The PDK used here is IHP SG13G2 with a modified .lib file: the timing, capacitance and power values were changed, while the .lef, .gds and wire RC files are unchanged. All results below are for the modified .lib, and differ from what the original PDK gives.

**config.mk**
```make
export PLATFORM = ihp-sg13g2
export DESIGN_NAME = mem_access_unit
export DESIGN_NICKNAME = d
export VERILOG_FILES = /design/src/rtl/mem_access_unit.sv
export SDC_FILE = /design/constraint.sdc
export NUM_CORES = 1
export LEC_CHECK = 0
export ABC_AREA = 0
export BUFFER_PORTS_ARGS = -buffer_cell sg13g2_buf_2
export CAP_MARGIN = 20
export CORE_ASPECT_RATIO = 0.6
export CORE_MARGIN = 20
export CORE_UTILIZATION = 55
export CTS_CLUSTER_SIZE = 7
export DETAILED_ROUTE_END_ITERATION = 6
export GPL_TIMING_DRIVEN = 0
export LIB_FILES = /design/modified/sg13g2_stdcell_typ_1p20V_25C.lib
export PLACE_DENSITY = 0.83
export SLEW_MARGIN = 20
export SYNTH_ARGS = -nofsm -noshare
export SYNTH_HDL_FRONTEND = slang
export SYNTH_SLANG_ARGS = --single-unit
```
**constraint.sdc**
```tcl
create_clock -name CLK -period 1.5 [get_ports CLK]
set_input_delay 0.15 -clock CLK [delete_from_list [all_inputs] [get_ports CLK]]
set_output_delay 0.15 -clock CLK [all_outputs]
set_load 0.03 [all_outputs]
```
**src/rtl/mem_access_unit.sv**
```systemverilog
// MEM-stage load/store unit driving a req/ack data memory with word-aligned addresses and byte enables.
// Aligns loads (including the LWL/LWR merge), builds store lanes (including SWL/SWR) and stalls while a request is outstanding.
module mem_access_unit #(
    parameter int ADDR_W     = 32,
    parameter bit BIG_ENDIAN = 1'b1,
    parameter int TIMEOUT    = 64,
    parameter int TO_W       = 7
) (
    input  logic              CLK,
    input  logic              RESET,
    input  logic              valid_IN,
    input  logic [5:0]        ALU_Control_IN,
    input  logic [ADDR_W-1:0] addr_IN,
    input  logic              MemRead_IN,
    input  logic              MemWrite_IN,
    input  logic [31:0]       store_data_IN,
    input  logic [31:0]       rt_old_IN,
    input  logic [4:0]        WriteRegister_IN,
    input  logic              RegWrite_IN,
    output logic              stall_OUT,
    output logic [4:0]        WriteRegister_OUT,
    output logic              RegWrite_OUT,
    output logic [31:0]       WriteData_OUT,
    output logic              fault_OUT,
    output logic              dm_req,
    output logic              dm_we,
    output logic [ADDR_W-1:0] dm_addr,
    output logic [3:0]        dm_be,
    output logic [31:0]       dm_wdata,
    input  logic [31:0]       dm_rdata,
    input  logic              dm_ack,
    output logic              dbg_state_OUT
);
    // Handshake: dm_req rises with dm_addr/dm_be/dm_we/dm_wdata and holds them stable until a cycle with dm_ack
    // high; that cycle completes the transfer and dm_req drops the next cycle. While stall_OUT is high the
    // pipeline must hold every *_IN input stable.
    localparam logic [5:0] OP_LB  = 6'b100001, OP_LBU = 6'b101010, OP_LH  = 6'b101011, OP_LHU = 6'b101100;
    localparam logic [5:0] OP_LWL = 6'b101101, OP_LWR = 6'b101110, OP_SB  = 6'b101111, OP_SH  = 6'b110000;
    localparam logic [5:0] OP_SWL = 6'b110010, OP_SWR = 6'b110011;

    typedef enum logic {S_IDLE = 1'b0, S_REQ = 1'b1} state_t;
    typedef enum logic [2:0] {F_BYTE, F_HALF, F_WORD, F_LEFT, F_RIGHT} fmt_t;

    state_t            r_state;
    logic              r_done;
    logic [TO_W-1:0]   r_cnt;
    logic [4:0]        r_wreg;
    logic              r_regwrite;
    logic [31:0]       r_wbdata;
    logic              r_fault;
    logic              r_req;
    logic              r_we;
    logic [ADDR_W-1:0] r_addr;
    logic [3:0]        r_be;
    logic [31:0]       r_wdata;

    fmt_t        w_fmt;
    logic        w_sext;
    logic [1:0]  w_off;
    logic [4:0]  w_sh_o;
    logic [4:0]  w_sh_n;
    logic [7:0]  w_byte;
    logic [15:0] w_half;
    logic [31:0] w_lmask;
    logic [31:0] w_rmask;
    logic [31:0] w_load;
    logic [3:0]  w_be;
    logic [31:0] w_st;
    logic        w_misaligned;
    logic        w_mem_op;
    logic [31:0] w_addr32;

    always_comb begin
        w_fmt  = F_WORD;
        w_sext = 1'b0;
        case (ALU_Control_IN)
            OP_LB:          begin w_fmt = F_BYTE; w_sext = 1'b1; end
            OP_LBU, OP_SB:  w_fmt = F_BYTE;
            OP_LH:          begin w_fmt = F_HALF; w_sext = 1'b1; end
            OP_LHU, OP_SH:  w_fmt = F_HALF;
            OP_LWL, OP_SWL: w_fmt = F_LEFT;
            OP_LWR, OP_SWR: w_fmt = F_RIGHT;
            default:        w_fmt = F_WORD;
        endcase
    end

    // w_off is the byte offset in big-endian numbering; little-endian mirrors it so one set of lane maps serves both.
    assign w_off    = BIG_ENDIAN ? addr_IN[1:0] : ~addr_IN[1:0];
    assign w_sh_o   = {w_off, 3'b000};
    assign w_sh_n   = {~w_off, 3'b000};
    assign w_byte   = 8'(dm_rdata >> w_sh_n);
    assign w_half   = w_off[1] ? dm_rdata[15:0] : dm_rdata[31:16];
    assign w_lmask  = (32'h1 << w_sh_o) - 32'h1;
    assign w_rmask  = 32'hFFFF_FFFF >> w_sh_n;
    assign w_addr32 = 32'(addr_IN);
    assign w_mem_op = valid_IN && (MemRead_IN || MemWrite_IN);
    assign w_misaligned = ((w_fmt == F_HALF) && addr_IN[0]) ||
                          ((w_fmt == F_WORD) && (addr_IN[1:0] != 2'b00));

    always_comb begin
        case (w_fmt)
            F_BYTE:  w_load = {{24{w_sext & w_byte[7]}}, w_byte};
            F_HALF:  w_load = {{16{w_sext & w_half[15]}}, w_half};
            F_LEFT:  w_load = (dm_rdata << w_sh_o) | (rt_old_IN & w_lmask);
            F_RIGHT: w_load = (dm_rdata >> w_sh_n) | (rt_old_IN & ~w_rmask);
            default: w_load = dm_rdata;
        endcase
    end

    always_comb begin
        w_be = 4'hF;
        w_st = store_data_IN;
        case (w_fmt)
            F_BYTE: begin
                w_be = 4'b0001 << ~w_off;
                w_st = {24'h0, store_data_IN[7:0]} << w_sh_n;
            end
            F_HALF: begin
                w_be = w_off[1] ? 4'b0011 : 4'b1100;
                w_st = w_off[1] ? {16'h0, store_data_IN[15:0]} : {store_data_IN[15:0], 16'h0};
            end
            F_LEFT: begin
                w_be = 4'hF >> w_off;
                w_st = store_data_IN >> w_sh_o;
            end
            F_RIGHT: begin
                w_be = 4'hF << ~w_off;
                w_st = store_data_IN << w_sh_n;
            end
            default: begin
                w_be = 4'hF;
                w_st = store_data_IN;
            end
        endcase
    end

    // r_done marks the cycle after completion, when the pipeline still presents the finished instruction.
    always_ff @(posedge CLK) begin
        if (!RESET) begin
            r_state <= S_IDLE; r_done <= 1'b0; r_cnt <= '0;
            r_wreg <= '0; r_regwrite <= 1'b0; r_wbdata <= '0; r_fault <= 1'b0;
            r_req <= 1'b0; r_we <= 1'b0; r_addr <= '0; r_be <= '0; r_wdata <= '0;
        end else begin
            r_fault <= 1'b0;
            r_wreg  <= WriteRegister_IN;
            case (r_state)
                S_IDLE: begin
                    r_done <= 1'b0;
                    if (r_done) begin
                        r_regwrite <= 1'b0;
                    end else if (!w_mem_op) begin
                        r_wbdata   <= w_addr32;
                        r_regwrite <= RegWrite_IN && valid_IN;
                    end else if (w_misaligned) begin
                        r_fault    <= 1'b1;
                        r_regwrite <= 1'b0;
                    end else begin
                        r_state    <= S_REQ;
                        r_cnt      <= '0;
                        r_regwrite <= 1'b0;
                        r_req      <= 1'b1;
                        r_we       <= MemWrite_IN;
                        r_addr     <= {addr_IN[ADDR_W-1:2], 2'b00};
                        r_be       <= w_be;
                        r_wdata    <= MemWrite_IN ? w_st : 32'h0;
                    end
                end
                S_REQ: begin
                    if (dm_ack || (r_cnt == TO_W'(TIMEOUT - 1))) begin
                        r_state <= S_IDLE; r_done <= 1'b1;
                        r_req <= 1'b0; r_we <= 1'b0; r_addr <= '0; r_be <= '0; r_wdata <= '0;
                        if (dm_ack) begin
                            r_regwrite <= RegWrite_IN && valid_IN;
                            r_wbdata   <= MemWrite_IN ? w_addr32 : w_load;
                        end else begin
                            r_regwrite <= 1'b0;
                            r_fault    <= 1'b1;
                        end
                    end else begin
                        r_cnt <= r_cnt + TO_W'(1);
                    end
                end
                default: r_state <= S_IDLE;
            endcase
        end
    end

    assign stall_OUT = RESET && ((r_state == S_REQ) ||
                                 ((r_state == S_IDLE) && !r_done && w_mem_op && !w_misaligned));
    assign WriteRegister_OUT = r_wreg;
    assign RegWrite_OUT      = r_regwrite;
    assign WriteData_OUT     = r_wbdata;
    assign fault_OUT         = r_fault;
    assign dm_req            = r_req;
    assign dm_we             = r_we;
    assign dm_addr           = r_addr;
    assign dm_be             = r_be;
    assign dm_wdata          = r_wdata;
    assign dbg_state_OUT     = (r_state == S_REQ);
endmodule

```
**ihp-sg13g2_excerpts/config.mk**
```make
# Some lines of ihp-sg13g2/config.mk
# The design's config.mk overrides what is set with ?=.
export DONT_USE_CELLS += \
sg13g2_lgcp_1 \
sg13g2_sighold \
sg13g2_slgcp_1 \
sg13g2_dfrbp_2
export MIN_ROUTING_LAYER    ?= Metal2
export MAX_ROUTING_LAYER    ?= Metal5
```
**ihp-sg13g2_excerpts/tech.lef**
```lef
# Some lines of ihp-sg13g2/lef/sg13g2_tech.lef
LAYER Metal1
  TYPE ROUTING ;
  DIRECTION HORIZONTAL ;
  PITCH 0.42 ;
  WIDTH 0.16 ;
END Metal1
LAYER Metal2
  TYPE ROUTING ;
  DIRECTION VERTICAL ;
  PITCH 0.48 ;
  WIDTH 0.20 ;
END Metal2
LAYER Metal3
  TYPE ROUTING ;
  DIRECTION HORIZONTAL ;
  PITCH 0.42 ;
  WIDTH 0.20 ;
END Metal3
LAYER Metal4
  TYPE ROUTING ;
  DIRECTION VERTICAL ;
  PITCH 0.48 ;
  WIDTH 0.20 ;
END Metal4
LAYER Metal5
  TYPE ROUTING ;
  DIRECTION HORIZONTAL ;
  PITCH 0.42 ;
  WIDTH 0.20 ;
END Metal5
# Some lines of ihp-sg13g2/lef/sg13g2_stdcell.lef
SITE CoreSite
  CLASS CORE ;
  SIZE 0.48 BY 3.78 ;
END CoreSite
```
**ihp-sg13g2_excerpts/setRC.tcl**
```tcl
# Some lines of ihp-sg13g2/setRC.tcl
# kohm/um and pF/um, for estimates until the routed wires are extracted.
set_layer_rc -layer Metal2 -resistance 2.53519E-03 -capacitance 1.69121E-04
set_layer_rc -layer Metal3 -resistance 1.54329E-03 -capacitance 1.82832E-04
set_layer_rc -layer Metal4 -resistance 6.31424E-04 -capacitance 1.66454E-04
set_layer_rc -layer Metal5 -resistance 6.84051E-04 -capacitance 8.57431E-05
set_wire_rc -signal -resistance 2.07259E-03 -capacitance 1.73072E-04
set_wire_rc -clock -resistance 2.48603E-03 -capacitance 1.44812E-04
```
**ihp-sg13g2_excerpts/modified/cells.lib**
```liberty
/* modified .lib: these are not the original PDK's values */
/* Excerpt of the modified library that the flow read. It holds, for a selection of cell families,
   the type with the most instances after synthesis of the first run. Some cells of the worst setup
   path after layout of the first run are included. Some of that path's arcs have their delay table,
   with only the index points near the path's slews and loads. Where several tables fit an arc's
   edges, the slowest sets its delay; tables that set no delay on this path are left out. Further
   tables are examples, with their first few index points only. Other cells, attributes and tables
   are omitted. */
/* /design/modified/sg13g2_stdcell_typ_1p20V_25C.lib (modified) */
library (sg13g2_stdcell_typ_1p20V_25C) {
  delay_model : table_lookup;
  capacitive_load_unit (1,pf);
  leakage_power_unit : "1pW";
  time_unit : "1ns";
  voltage_unit : "1V";
  nom_voltage : 1.2;
  power_lut_template (POWER_7x7ds1) {
    variable_1 : input_transition_time;
    variable_2 : total_output_net_capacitance;
  }
  lu_table_template (TIMING_DELAY_7x7ds1) {
    variable_1 : input_net_transition;
    variable_2 : total_output_net_capacitance;
  }
  power_lut_template (passive_POWER_7x1ds1) {
    variable_1 : input_transition_time;
  }
  cell (sg13g2_a21oi_1) {
    area : 9.072;
    cell_leakage_power : 105.319;
    pin (Y) {
      direction : "output";
      function : "!((A1*A2)+B1)";
    }
    pin (A1) {
      direction : "input";
      capacitance : 0.00283308;
    }
    pin (A2) {
      direction : "input";
      capacitance : 0.00286652;
    }
    pin (B1) {
      direction : "input";
      capacitance : 0.00270559;
    }
  }
  cell (sg13g2_a22oi_1) {
    area : 10.8486;
    pin (Y) {
      direction : "output";
      function : "!((A1*A2)+(B1*B2))";
      timing () {
        related_pin : "A2";
        timing_sense : negative_unate;
        timing_type : combinational;
        when : "(A1 * B1)";
        cell_rise (TIMING_DELAY_7x7ds1) {
          index_1 ("0.0186, 0.0966");
          index_2 ("0.0234, 0.039, 0.0648");
          values ( \
            "0.122989, 0.180251, 0.275421", \
            "0.144609, 0.202225, 0.297267" \
          );
        }
      }
    }
    pin (A1) {
      direction : "input";
      capacitance : 0.00291739;
    }
    pin (A2) {
      direction : "input";
      capacitance : 0.00290995;
    }
    pin (B1) {
      direction : "input";
      capacitance : 0.0028556;
    }
    pin (B2) {
      direction : "input";
      capacitance : 0.00283447;
    }
  }
  cell (sg13g2_and2_1) {
    area : 9.072;
    cell_leakage_power : 229.809;
    pin (X) {
      direction : "output";
      function : "(A*B)";
      timing () {
        related_pin : "A";
        timing_sense : positive_unate;
        timing_type : combinational;
        cell_rise (TIMING_DELAY_7x7ds1) {
          index_1 ("0.0186, 0.0966");
          index_2 ("0.001, 0.0234");
          values ( \
            "0.0735902, 0.149941", \
            "0.109321, 0.186752" \
          );
        }
      }
    }
    pin (A) {
      direction : "input";
      capacitance : 0.00289852;
    }
    pin (B) {
      direction : "input";
      capacitance : 0.00289118;
    }
  }
  cell (sg13g2_buf_2) {
    area : 9.072;
    cell_leakage_power : 188.807;
    pin (X) {
      direction : "output";
      function : "A";
      timing () {
        related_pin : "A";
        timing_sense : positive_unate;
        timing_type : combinational;
        cell_rise (TIMING_DELAY_7x7ds1) {
          index_1 ("0.0966, 0.174");
          index_2 ("0.001, 0.0468");
          values ( \
            "0.11034, 0.194373", \
            "0.138925, 0.224706" \
          );
        }
      }
    }
    pin (A) {
      direction : "input";
      capacitance : 0.00238353;
    }
  }
  cell (sg13g2_dfrbpq_1) {
    area : 48.9888;
    cell_leakage_power : 862.772;
    pin (Q) {
      direction : "output";
      function : "IQ";
      timing () {
        related_pin : "CLK";
        timing_sense : non_unate;
        timing_type : rising_edge;
        cell_rise (TIMING_DELAY_7x7ds1) {
          index_1 ("0.0186, 0.0966");
          index_2 ("0.001, 0.0234, 0.039");
          values ( \
            "0.112545, 0.15952, 0.190708", \
            "0.139596, 0.186985, 0.218256" \
          );
        }
      }
    }
    pin (CLK) {
      direction : "input";
      capacitance : 0.00249271;
      internal_power () {
        rise_power (passive_POWER_7x1ds1) {
          index_1 ("0.0186, 0.0966");
          values ( \
            "0.00839557, 0.00810198" \
          );
        }
      }
    }
    pin (D) {
      direction : "input";
      capacitance : 0.00127766;
    }
    pin (RESET_B) {
      direction : "input";
      capacitance : 0.00457799;
    }
    ff (IQ,IQN) {
      clear : "RESET_B'";
      clocked_on : "CLK";
      next_state : "D";
    }
  }
  cell (sg13g2_inv_1) {
    area : 5.4432;
    cell_leakage_power : 74.3438;
    pin (Y) {
      direction : "output";
      function : "!(A)";
      timing () {
        related_pin : "A";
        timing_sense : negative_unate;
        timing_type : combinational;
        cell_rise (TIMING_DELAY_7x7ds1) {
          index_1 ("0.0966, 0.174, 0.3294");
          index_2 ("0.0234, 0.039, 0.0648");
          values ( \
            "0.103177, 0.139597, 0.1976", \
            "0.130434, 0.171102, 0.231622", \
            "0.1726, 0.223895, 0.294274" \
          );
        }
      }
    }
    pin (A) {
      direction : "input";
      capacitance : 0.00301082;
    }
  }
  cell (sg13g2_mux2_1) {
    area : 18.144;
    cell_leakage_power : 241.412;
    pin (X) {
      direction : "output";
      function : "(!S*A0)+(S*A1)";
      timing () {
        related_pin : "A0";
        timing_sense : positive_unate;
        timing_type : combinational;
        cell_rise (TIMING_DELAY_7x7ds1) {
          index_1 ("0.0186, 0.0966");
          index_2 ("0.001, 0.0234, 0.039");
          values ( \
            "0.0474351, 0.0898365, 0.116489", \
            "0.068758, 0.111359, 0.138069" \
          );
        }
      }
    }
    pin (A0) {
      direction : "input";
      capacitance : 0.00261372;
    }
    pin (A1) {
      direction : "input";
      capacitance : 0.00271153;
    }
    pin (S) {
      direction : "input";
      capacitance : 0.00474729;
    }
  }
  cell (sg13g2_nand2_1) {
    area : 7.2576;
    cell_leakage_power : 83.683;
    pin (Y) {
      direction : "output";
      function : "!(A*B)";
      timing () {
        related_pin : "A";
        timing_sense : negative_unate;
        timing_type : combinational;
        cell_rise (TIMING_DELAY_7x7ds1) {
          index_1 ("0.0186, 0.0966, 0.174");
          index_2 ("0.001, 0.0234");
          values ( \
            "0.0222636, 0.0851231", \
            "0.0428315, 0.126923", \
            "0.0530957, 0.160042" \
          );
        }
      }
      internal_power () {
        related_pin : "B";
        rise_power (POWER_7x7ds1) {
          index_1 ("0.0186, 0.0966");
          index_2 ("0.001, 0.0234");
          values ( \
            "0.00191815, 0.00206323", \
            "0.00176814, 0.00192937" \
          );
        }
      }
    }
    pin (A) {
      direction : "input";
      capacitance : 0.00334768;
    }
    pin (B) {
      direction : "input";
      capacitance : 0.00345462;
    }
  }
  cell (sg13g2_nor2_1) {
    area : 7.2576;
    cell_leakage_power : 111.117;
    pin (Y) {
      direction : "output";
      function : "!(A+B)";
      timing () {
        related_pin : "A";
        timing_sense : negative_unate;
        timing_type : combinational;
        cell_rise (TIMING_DELAY_7x7ds1) {
          index_1 ("0.0186, 0.0966");
          index_2 ("0.001, 0.0234, 0.039");
          values ( \
            "0.0348168, 0.143521, 0.218038", \
            "0.0544568, 0.169353, 0.24412" \
          );
        }
      }
    }
    pin (A) {
      direction : "input";
      capacitance : 0.00276702;
    }
    pin (B) {
      direction : "input";
      capacitance : 0.00265634;
    }
  }
  cell (sg13g2_o21ai_1) {
    area : 9.072;
    cell_leakage_power : 208.956;
    pin (Y) {
      direction : "output";
      function : "!((A1+A2)*B1)";
      timing () {
        related_pin : "A1";
        timing_sense : negative_unate;
        timing_type : combinational;
        cell_fall (TIMING_DELAY_7x7ds1) {
          index_1 ("0.174, 0.3294, 0.6408");
          index_2 ("0.001, 0.0234");
          values ( \
            "0.077302, 0.177416", \
            "0.0958642, 0.218912", \
            "0.118329, 0.282474" \
          );
        }
      }
      internal_power () {
        related_pin : "B1";
        rise_power (POWER_7x7ds1) {
          index_1 ("0.0186, 0.0966, 0.174");
          index_2 ("0.001, 0.0234");
          values ( \
            "0.00189875, 0.00247455", \
            "0.0017268, 0.00220992", \
            "0.00189305, 0.00204774" \
          );
        }
      }
    }
    pin (A1) {
      direction : "input";
      capacitance : 0.00360756;
    }
    pin (A2) {
      direction : "input";
      capacitance : 0.00357444;
    }
    pin (B1) {
      direction : "input";
      capacitance : 0.0034343;
    }
  }
  cell (sg13g2_or2_1) {
    area : 9.072;
    cell_leakage_power : 140.172;
    pin (X) {
      direction : "output";
      function : "(A+B)";
      timing () {
        related_pin : "A";
        timing_sense : positive_unate;
        timing_type : combinational;
        cell_rise (TIMING_DELAY_7x7ds1) {
          index_1 ("0.0186, 0.0966");
          index_2 ("0.001, 0.0234, 0.039");
          values ( \
            "0.0535484, 0.116224, 0.157485", \
            "0.0888539, 0.152027, 0.193338" \
          );
        }
      }
    }
    pin (A) {
      direction : "input";
      capacitance : 0.00224656;
    }
    pin (B) {
      direction : "input";
      capacitance : 0.00209038;
    }
  }
  cell (sg13g2_tiehi) {
    area : 7.2576;
    cell_leakage_power : 110.326;
    pin (L_HI) {
      direction : "output";
      function : "1";
    }
  }
  cell (sg13g2_xnor2_1) {
    area : 14.5152;
    cell_leakage_power : 266.831;
    pin (Y) {
      direction : "output";
      function : "!(A^B)";
      timing () {
        related_pin : "A";
        timing_sense : non_unate;
        timing_type : combinational;
        cell_rise (TIMING_DELAY_7x7ds1) {
          index_1 ("0.0186, 0.0966");
          index_2 ("0.001, 0.0234, 0.039");
          values ( \
            "0.0565719, 0.193872, 0.287401", \
            "0.0852153, 0.227326, 0.321234" \
          );
        }
      }
    }
    pin (A) {
      direction : "input";
      capacitance : 0.00494718;
    }
    pin (B) {
      direction : "input";
      capacitance : 0.00447771;
    }
  }
}
```
Results with the modified .lib:
# The excerpt's cells in the synthesized netlist of the first run
[synth_cell_usage] cell="o21ai_1" n=158 area_um2=1433.4
[synth_cell_usage] cell="dfrbpq_1" n=116 area_um2=5682.7
[synth_cell_usage] cell="nand2_1" n=113 area_um2=820.1
[synth_cell_usage] cell="a21oi_1" n=85 area_um2=771.1
[synth_cell_usage] cell="nor2_1" n=56 area_um2=406.4
[synth_cell_usage] cell="inv_1" n=51 area_um2=277.6
[synth_cell_usage] cell="and2_1" n=46 area_um2=417.3
[synth_cell_usage] cell="a22oi_1" n=42 area_um2=455.6
[synth_cell_usage] cell="mux2_1" n=40 area_um2=725.8
[synth_cell_usage] cell="buf_2" n=39 area_um2=353.8
[synth_cell_usage] cell="or2_1" n=12 area_um2=108.9
[synth_cell_usage] cell="xnor2_1" n=2 area_um2=29.0
[synth_cell_usage] cell="tiehi" n=1 area_um2=7.3
[synth_cell_usage] cell="types not in the excerpt (24)" n=276 area_um2=3367.5
[synth_cell_usage] cell="total" n=1037 area_um2=14856.5

# Cell delays on the worst setup path of the routed design of the first run
# With extracted wires. A load is pins plus wire; the timer also models wire resistance, so a delay can differ from the table's value at that load.
[layout_launch] kind="input-to-reg" port_arrival_ns=0.1500
[layout_arcs] cell="buf_2" pins="A->X" edges="fall->fall" input_wire_delay_ns=0.0001 input_transition_ns=0.0003 fanout=2 output_load_pF=0.0108 arc_delay_ns=0.0773
[layout_arcs] cell="buf_2" pins="A->X" edges="fall->fall" input_wire_delay_ns=0.0001 input_transition_ns=0.0334 fanout=8 output_load_pF=0.0459 arc_delay_ns=0.1507
[layout_arcs] cell="inv_1" pins="A->Y" edges="fall->rise" input_wire_delay_ns=0.0011 input_transition_ns=0.0974 fanout=7 output_load_pF=0.0492 arc_delay_ns=0.1624
[layout_arcs] cell="buf_2" pins="A->X" edges="rise->rise" input_wire_delay_ns=0.0005 input_transition_ns=0.1661 fanout=3 output_load_pF=0.0365 arc_delay_ns=0.2018
[layout_arcs] cell="buf_1" pins="A->X" edges="rise->rise" input_wire_delay_ns=0.0006 input_transition_ns=0.1015 fanout=8 output_load_pF=0.0687 arc_delay_ns=0.3256
[layout_arcs] cell="buf_1" pins="A->X" edges="rise->rise" input_wire_delay_ns=0.0019 input_transition_ns=0.3342 fanout=3 output_load_pF=0.0263 arc_delay_ns=0.2491
[layout_arcs] cell="buf_1" pins="A->X" edges="rise->rise" input_wire_delay_ns=0.0006 input_transition_ns=0.1356 fanout=8 output_load_pF=0.0575 arc_delay_ns=0.3010
[layout_arcs] cell="o21ai_1" pins="A1->Y" edges="rise->fall" input_wire_delay_ns=0.0006 input_transition_ns=0.2814 fanout=1 output_load_pF=0.0062 arc_delay_ns=0.1171
[layout_arcs] cell="a22oi_1" pins="A2->Y" edges="fall->rise" input_wire_delay_ns=0.0001 input_transition_ns=0.0724 fanout=1 output_load_pF=0.0265 arc_delay_ns=0.1491
[layout_arcs] cell="o21ai_1" pins="A2->Y" edges="rise->fall" input_wire_delay_ns=0.0008 input_transition_ns=0.1607 fanout=1 output_load_pF=0.0022 arc_delay_ns=0.0682
[layout_path_end] arrival_time_ns=1.9586 t_required_ns=1.8425 setup_slack_ns=-0.1161

Results with the modified .lib:
==> out/metrics.sh, run 1 <==
NUM-NETS-FINAL=1783
SYNTH_TOP_AREA_SHARE_PCT=38.3
FINALSETUPVIOLATIONS=13
SETUP.WORST_PATH.CLASS='input pin to register'
SYNTH_AREA_UM2=14900
GRT_START_MAX_NET_PINS=17
RESULT_OF_THE_RUN='finished, violations left'
MULTIINPUTGATEAREA_UM2=7850
DPL.HPWL_MM=42.2
YOSYS-TOP-CELLS-AREA='dfrbpq_1 (38%), o21ai_1 (9.6%), nand2_1 (5.5%)'
CTS-ROOT-BUF='buf_8'
FRACTION_OF_FINAL_LAYOUT_CELLS_SIZED_BEYOND_DRIVE_STRENGTH_1_PCT=27.5
PLACED_AREA_UM2=18500
GRT_PASS1_VIAS=10980
CRITICAL_PATH_FANOUTS_MAX=8
AREA_DELTA_SYNTH_FINAL_PCT=49.2
SYN_AVG_CELL_AREA_UM2=14.3
ROUTED_WL_MM=61.3
FLOORPLAN.TAPCELLS=0
SYN-INSTANCE-COUNT=1037
AVGVIACOUNTPERCELL=7.00
ROW_COUNT=32
FF_LATCH_AREA_UM2=5680
VIAS=11537
TIMING.FINAL.CRIT_SHARE_PCT=108
NUMCTSBUFFERS=49
CRITICAL_PATH.ENDPOINT_TYPE='register'
DRT-INITIAL-DRC-COUNT=1384
CTS.SINKS=116
FINCLKSKEW_NS=0.0110
DRV_FANOUT=1
POST-PLACE-WS_NS=-0.967
WORST-ENDPOINT-REQUIRED_NS=1.84
REPORT.FINAL.HOLD_VIOL_COUNT=0
DIE_H_UM=167
YOSYSSEQAREASHARE_PCT=38.3
CRIT_BUF_INV=7
WIRE_LENGTH_OF_THE_FIRST_GLOBAL_ROUTING_PASS_MM=86.1
MOST-COMMON-LAYOUT-CELLS='buf_2 (330), o21ai_1 (158), tiehi (116), dfrbpq_1 (115), nand2_1 (111)'
SYNTH_CELL_TYPES=37
DESIGN.CORE.AREA_UM2=25600
CLOCK_TREE.BUFFER_DEPTH=3
FLOORPLAN.DIE_AREA_UM2=42200
WORST-ENDPOINT-ARRIVAL_NS=1.96
SLOWEST_STAGE='buf_1'
PLACEMENT.IO_BUFFERS=246
VIOLATIONS='max-fanout violations, negative setup slack'
CLK_PIN_SLEW_WORST_PATHS_NS=0.03
LAYOUT.CORE_UTILIZATION_PCT=86.6
GRT_REMAINING_OVERFLOW=0
SYNTH_TOP_FLOP_CELL='dfrbpq_1'
TIMING.FINAL.WS_SETUP_NS=-0.116
INITIAL_UTILIZATION_PCT=58.0
POST_SYNTH_TOP_AREA_CELL='dfrbpq_1'
PLACE_CONGESTION=0.605
H-TREE-DEPTH=5
GRT_USAGE_PCT=18.1
FLIP_FLOP_AND_LATCH_COUNT_AFTER_SYNTHESIS=116
FINAL_COMMON_CELL='buf_2'
FIRSTDRTPASSITERS=7
HOLD-WORST-SLACK_NS=0.0212
CHIPWIDTH_UM=252
NUM-FILL-CELLS=829
FINISH.INSTANCE_AREA_UM2=22200
HP-CLASS='input pin to register'
MAXSLEWHEADROOM_PCT=77.6
DPL.CELL_COUNT=1473
POWER-PER-CELL-AREA_nW_PER_UM2=487
ANT_NETS=0
CP_SLOWEST_STAGE_DELAY_NS=0.33
TIMING.FMAX_MHz=619
ROUTE.DETAILED.DRC=0
CAP_VIOL_MAX_COUNT=0
TIMING.CRITICAL_PATH.MAX_DELAY_FAMILY='buffers and inverters'
MAX_SLEW.WORST_PIN.SLEW_NS=0.562
FLOORPLAN.IO_PINS=257
LAYOUT_MIN_CYCLE_TIME_NS=1.62
CLOCK_LATENCY_LATE_SINK_NS=0.44
INSERTEDDIODECOUNT=0
CRITICAL_PATH.CELL_CHAIN='buf_2, buf_2, inv_1, buf_2, buf_1, buf_1, buf_1, o21ai_1, a22oi_1, o21ai_1'
STARTPOINT_CLASS_OF_THE_CRITICAL_PATH='input pin'
WIRE_PER_INST_UM=37.2
ANTENNA_FOUND_INITIAL=0
TIMING.FINAL.MAX_SLEW_VIOLATIONS=0
TRITONCTS='built'
MAX_IR_DROP_VDD_V=0.0108
TOTAL_LEAKAGE_POWER_nW=609
YOSYS_WARNINGS=1
FINAL-INSTANCE-COUNT-EXCL-FILL=1647
-- cells in the mapped netlist, types with 2 or more instances --
master,n
buf_8,10
nand3b_1,12
nor3_2,2
nand2_1,113
nor4_1,3
buf_4,19
o21ai_1,158
xor2_1,2
nor3_1,17
or2_1,12
or3_1,2
a21oi_1,85
nand3_1,8
nor2_1,56
nor2b_1,45
inv_1,51
a221oi_1,47
nor4_2,2
nand4_1,8
and2_1,46
a21o_1,35
mux4_1,3
xnor2_1,2
buf_1,31
a22oi_1,42
mux2_1,40
and3_1,15
nand2b_1,9
dfrbpq_1,116
buf_2,39
-- worst paths after layout --
kind                                 start                              to  slack, ns  cells after the start
setup reg to reg  dbg_state_OUT$_SDFF_PN0_  WriteData_OUT[14]$_SDFFE_PN0P_       0.02                      9
hold reg to reg    dm_addr[6]$_SDFFE_PN0P_         dm_addr[6]$_SDFFE_PN0P_       0.21                      1
hold / removal           store_data_IN[18]       dm_wdata[18]$_SDFFE_PN0P_       0.02                      4
setup / recovery                addr_IN[1]        dm_wdata[7]$_SDFFE_PN0P_      -0.12                     10
-- stage by stage --
step,setup TNS (ns),power (mW)
floorplan,0,4.30
global placement,-0.254,4.84
detailed placement,-58.79,4.94
CTS,0,10.6
global route,-0.0749,11.0
finish,-0.543,10.8
-- report_power, final --
group	internal, mW	switching (mW)	total (mW)
Sequential	3.34	0.0657	3.40
Combinational	0.925	1.01	1.93
Clock	4.14	1.33	5.47
-- worst register-to-register path: stages (launching register included) --
cell and delay, ns:
dfrbpq_2 0.15, buf_8 0.10, and2_1 0.10, a21o_1 0.10
buf_2 0.13, buf_2 0.17, buf_1 0.15, buf_2 0.19
o21ai_1 0.14, and3_1 0.17
-- layout make-up --
| class | count | share of cell area, % |
|---|---|---|
| inverters | 51 | 1.25 |
| flip-flops and latches | 116 | 25.6 |
| repair buffers | 434 | 21.6 |
| tie cells | 118 | 3.86 |
| plain buffers | 98 | 4.97 |
| multi-input cells | 769 | 35.4 |
| clock buffers | 61 | 7.27 |
-- registers in the layout (all words and copies together), names as in the netlist --
name and count:
RegWrite_OUT 1, WriteData_OUT 32, WriteRegister_OUT 5, dbg_state_OUT 1, dm_addr 30, dm_be 4, dm_req 1, dm_wdata 32
dm_we 1, fault_OUT 1, r_cnt 7, r_done 1
-- logic make-up after synthesis --
kind of cell,share of synthesized area (%)
buffers and inverters,9.21
other,0.0977
AO/OA/AOI/OAI,25.5
AND/OR/NAND/NOR,20.8
multiplexers,5.79
XOR/XNOR,0.391
flip-flops,38.3
-- per-layer routing --
metal	routed length (µm)	vias to the layer above	global-route usage [%]
Metal1	-	4834	-
Metal2	24800	5157	40.7
Metal3	24800	1307	27.8
Metal4	9020	239	3.92
Metal5	2730	-	1.83
-- what timing repair did --
action / in CTS / in global routing
setup buffers: 5 / 11
gates resized for setup: 53 / 46
pin swaps: 3 / 5
setup endpoints to repair: 100 / 91
gates cloned: 0 / 0
hold buffers: 97 / 1
hold endpoints to repair: 92 / 1
Power figures use the tool's default switching activity.
==> inputs of run 2 (changes only) <==
--- a/config.mk
+++ b/config.mk
@@ -16,6 +16,7 @@
 export GPL_TIMING_DRIVEN = 0
 export LIB_FILES = /design/modified/sg13g2_stdcell_typ_1p20V_25C.lib
 export PLACE_DENSITY = 0.83
+export SETUP_SLACK_MARGIN = 0.05
 export SLEW_MARGIN = 20
 export SYNTH_ARGS = -nofsm -noshare
 export SYNTH_HDL_FRONTEND = slang
Results with the modified .lib:
==> run 2 against run 1 <==
Clock skew increased by 0.0033 ns. Non-clock buffer count rose by 7. Critical endpoint is now dm_wdata[4]$_SDFFE_PN0P_. Design area rose by 0.88%. Clock power is essentially flat. Critical path depth increased by 1. The flow still finishes with violations (max-fanout violations, negative setup slack). Critical path type unchanged. Sequential share of layout area is 0.22 points lower. Sequential cell count stayed put.
==> out/metrics.sh, run 2 (synthesized netlist as in run 1, its figures left out) <==
RESULT_OF_THE_RUN='finished, violations left'
VIOLATIONS='max-fanout violations, negative setup slack'
DRV_FANOUT=1  # unchanged
CTS.SINKS=116  # unchanged
ROUTE.METAL3.WL_MM=24.9  # +0.56%
VIAS=11927  # +3.4%
GRT_REMAINING_OVERFLOW=0  # unchanged
NUMCTSBUFFERS=49  # unchanged
TIMING.FMAX_MHz=643  # +3.9%
FRACTION_OF_FINAL_LAYOUT_CELLS_SIZED_BEYOND_DRIVE_STRENGTH_1_PCT=27.6  # +0.13 points
GRT_START_MAX_NET_PINS=17  # unchanged
NUM-NETS-FINAL=1790  # +0.39%
ROUTED_WL_MM=65.0  # +6.1%
REPORT.FINAL.HOLD_VIOL_COUNT=0  # unchanged
FLOORPLAN.TAPCELLS=0  # unchanged
MAX_IR_DROP_VDD_V=0.0154  # +43%
CAP_VIOL_MAX_COUNT=0  # unchanged
GRT_USAGE_PCT=18.7  # +0.57 points
CRITICAL_PATH.ENDPOINT_TYPE='register'
HP-CLASS='input pin to register'
MAXSLEWHEADROOM_PCT=73.9  # -3.7 points
RSZ0062_AT_GRT='no'
TOTAL_LEAKAGE_POWER_nW=597  # -1.9%
FINCLKSKEW_NS=0.0143  # +0.00329 ns
DESIGN.CORE.AREA_UM2=25600  # unchanged
GLOBALROUTEMETAL2UTIL_PCT=42.1  # +1.4 points
FIRSTDRTPASSITERS=7  # unchanged
CLOCK_LATENCY_LATE_SINK_NS=0.44  # about the same
TIMING.FINAL.WS_SETUP_NS=-0.0555  # +0.0606 ns
AVGVIACOUNTPERCELL=7.21  # +2.9%
CRITICAL_PATH_FANOUTS_MAX=8  # unchanged
CLOCK_TREE.BUFFER_DEPTH=3  # unchanged
USE_METAL3_PCT=28.3  # +0.58 points
WORST-ENDPOINT-REQUIRED_NS=1.85  # about the same
TRITONCTS='built'
CTS-ROOT-BUF='buf_8'
WORST_SETUP_PATH_STARTPOINT='addr_IN[1]'
TIMING.FINAL.CRIT_SHARE_PCT=104  # -4.0 points
AREA_DELTA_SYNTH_FINAL_PCT=50.5
INITIAL_UTILIZATION_PCT=58.0  # unchanged
MAX_SLEW.WORST_PIN.SLEW_NS=0.655  # +0.0929 ns
WORST-ENDPOINT-ARRIVAL_NS=1.90  # -0.06 ns
TIMING.FINAL.MAX_SLEW_VIOLATIONS=0  # unchanged
CHIPWIDTH_UM=252  # unchanged
INSERTEDDIODECOUNT=0  # unchanged
TOP_USAGE_LAYER='Metal2'
POWER-PER-CELL-AREA_nW_PER_UM2=488  # +0.17%
PLACEMENT.IO_BUFFERS=246  # unchanged
ROUTE.DETAILED.DRC=0  # unchanged
PLACE_CONGESTION=0.605  # unchanged
CLK_PIN_SLEW_WORST_PATHS_NS=0.03  # about the same
ANTENNA_FOUND_INITIAL=0  # unchanged
FLOORPLAN.IO_PINS=257  # unchanged
H-TREE-DEPTH=5  # unchanged
TIMING.RR.START='dbg_state_OUT$_SDFF_PN0_'
FINAL_COMMON_CELL='buf_2'
DPL.HPWL_MM=42.2  # unchanged
POST-PLACE-WS_NS=-0.967  # unchanged
MIN-DELAY-START='rt_old_IN[30]'
FINAL-INSTANCE-COUNT-EXCL-FILL=1654  # +0.43%
WIRE_PER_INST_UM=39.3  # +5.6%
TOTAL_POWER_mW=10.9  # +1.0%
METAL4_CAPACITY_USAGE_DURING_GLOBAL_ROUTING_PCT=4.52  # +0.60 points
ROUTE.METAL4.WL_MM=11.4  # +26%
ANT_NETS=0  # unchanged
NUM-FILL-CELLS=797  # -3.9%
DRT-INITIAL-DRC-COUNT=1468  # +6.1%
STARTPOINT_CLASS_OF_THE_CRITICAL_PATH='input pin'
GRT_PASS1_VIAS=11138  # +1.4%
FLOORPLAN.DIE_AREA_UM2=42200  # unchanged
DPL.CELL_COUNT=1473  # unchanged
MOST-COMMON-LAYOUT-CELLS='buf_2 (330), o21ai_1 (158), tiehi (116), dfrbpq_1 (115), nand2_1 (111)'
FINAL.SETUP.TNS_NS=-0.187  # +0.356 ns
ROW_COUNT=32  # unchanged
DIE_H_UM=167  # unchanged
FINALSETUPVIOLATIONS=9  # -4
SETUP.WORST_PATH.CLASS='input pin to register'
WL_METAL2_MM=25.3  # +2.0%
WIRE_LENGTH_OF_THE_FIRST_GLOBAL_ROUTING_PASS_MM=88.5  # +2.8%
LAYOUT_MIN_CYCLE_TIME_NS=1.56  # -0.0606 ns
==> run 2: repair_timing <==
| action | 4_1_cts | 5_1_grt |
|---|---|---|
| endpoints found under the hold margin | 92 | 1 |
| pin swaps | 4 | 7 |
| hold buffers | 97 | 1 |
| setup buffers | 6 | 17 |
| resized for setup | 68 | 47 |
| endpoints found under the setup margin | 102 | 93 |
==> run 2: final timing paths <==
check             cells after the start                        endpoint  slack (ns)
setup reg to reg                      7  WriteData_OUT[10]$_SDFFE_PN0P_        0.01
setup / recovery                     11        dm_wdata[4]$_SDFFE_PN0P_       -0.06
hold reg to reg                       1         dm_addr[6]$_SDFFE_PN0P_        0.21
hold / removal                        4  WriteData_OUT[30]$_SDFFE_PN0P_        0.02
==> run 2: metrics by stage <==
| stage | area (µm²) | utilization [%] | hold slack (ns) |
|---|---|---|---|
| 5_1_grt | 22400 | 87.4 | -0.00354 |
| 4_1_cts | 22000 | 85.8 | 0.0000387 |
| 3_3_place_gp | 17900 | 70.0 | 0.198 |
| 6_report | 22400 | 87.4 | 0.0163 |
| 2_1_floorplan | 15700 | - | 0.187 |
| 3_5_place_dp | 18500 | 72.1 | 0.199 |
==> run 2: where the power goes <==
| part | internal (mW) | switching [mW] |
|---|---|---|
| clock | 4.14 | 1.36 |
| combinational | 0.966 | 1.04 |
| sequential | 3.34 | 0.0697 |
| total | 8.45 | 2.47 |
==> run 2: layer usage <==
layer | vias up | share of wire, %
Metal1 | 4844 | -
Metal2 | 5242 | 39
Metal3 | 1518 | 38
Metal4 | 323 | 17
Metal5 | - | 5.3
==> run 2: critical path: stages <==
cell,delay (ns)
buf_2,0.07
buf_2,0.16
buf_2,0.19
buf_2,0.23
buf_2,0.18
buf_4,0.19
buf_1,0.18
buf_2,0.22
o21ai_1,0.11
a22oi_1,0.14
o21ai_1,0.06
==> run 2: final cells by class <==
| cell class | count | area (µm²) | area share (%) |
|---|---|---|---|
| Tie cell | 118 | 856 | 3.83 |
| Inverter | 51 | 278 | 1.24 |
| Multi-Input combinational cell | 769 | 7850 | 35.1 |
| Timing Repair Buffer | 441 | 4940 | 22.1 |
| Clock buffer | 61 | 1610 | 7.21 |
| Sequential cell | 116 | 5680 | 25.4 |
| Buffer | 98 | 1140 | 5.11 |
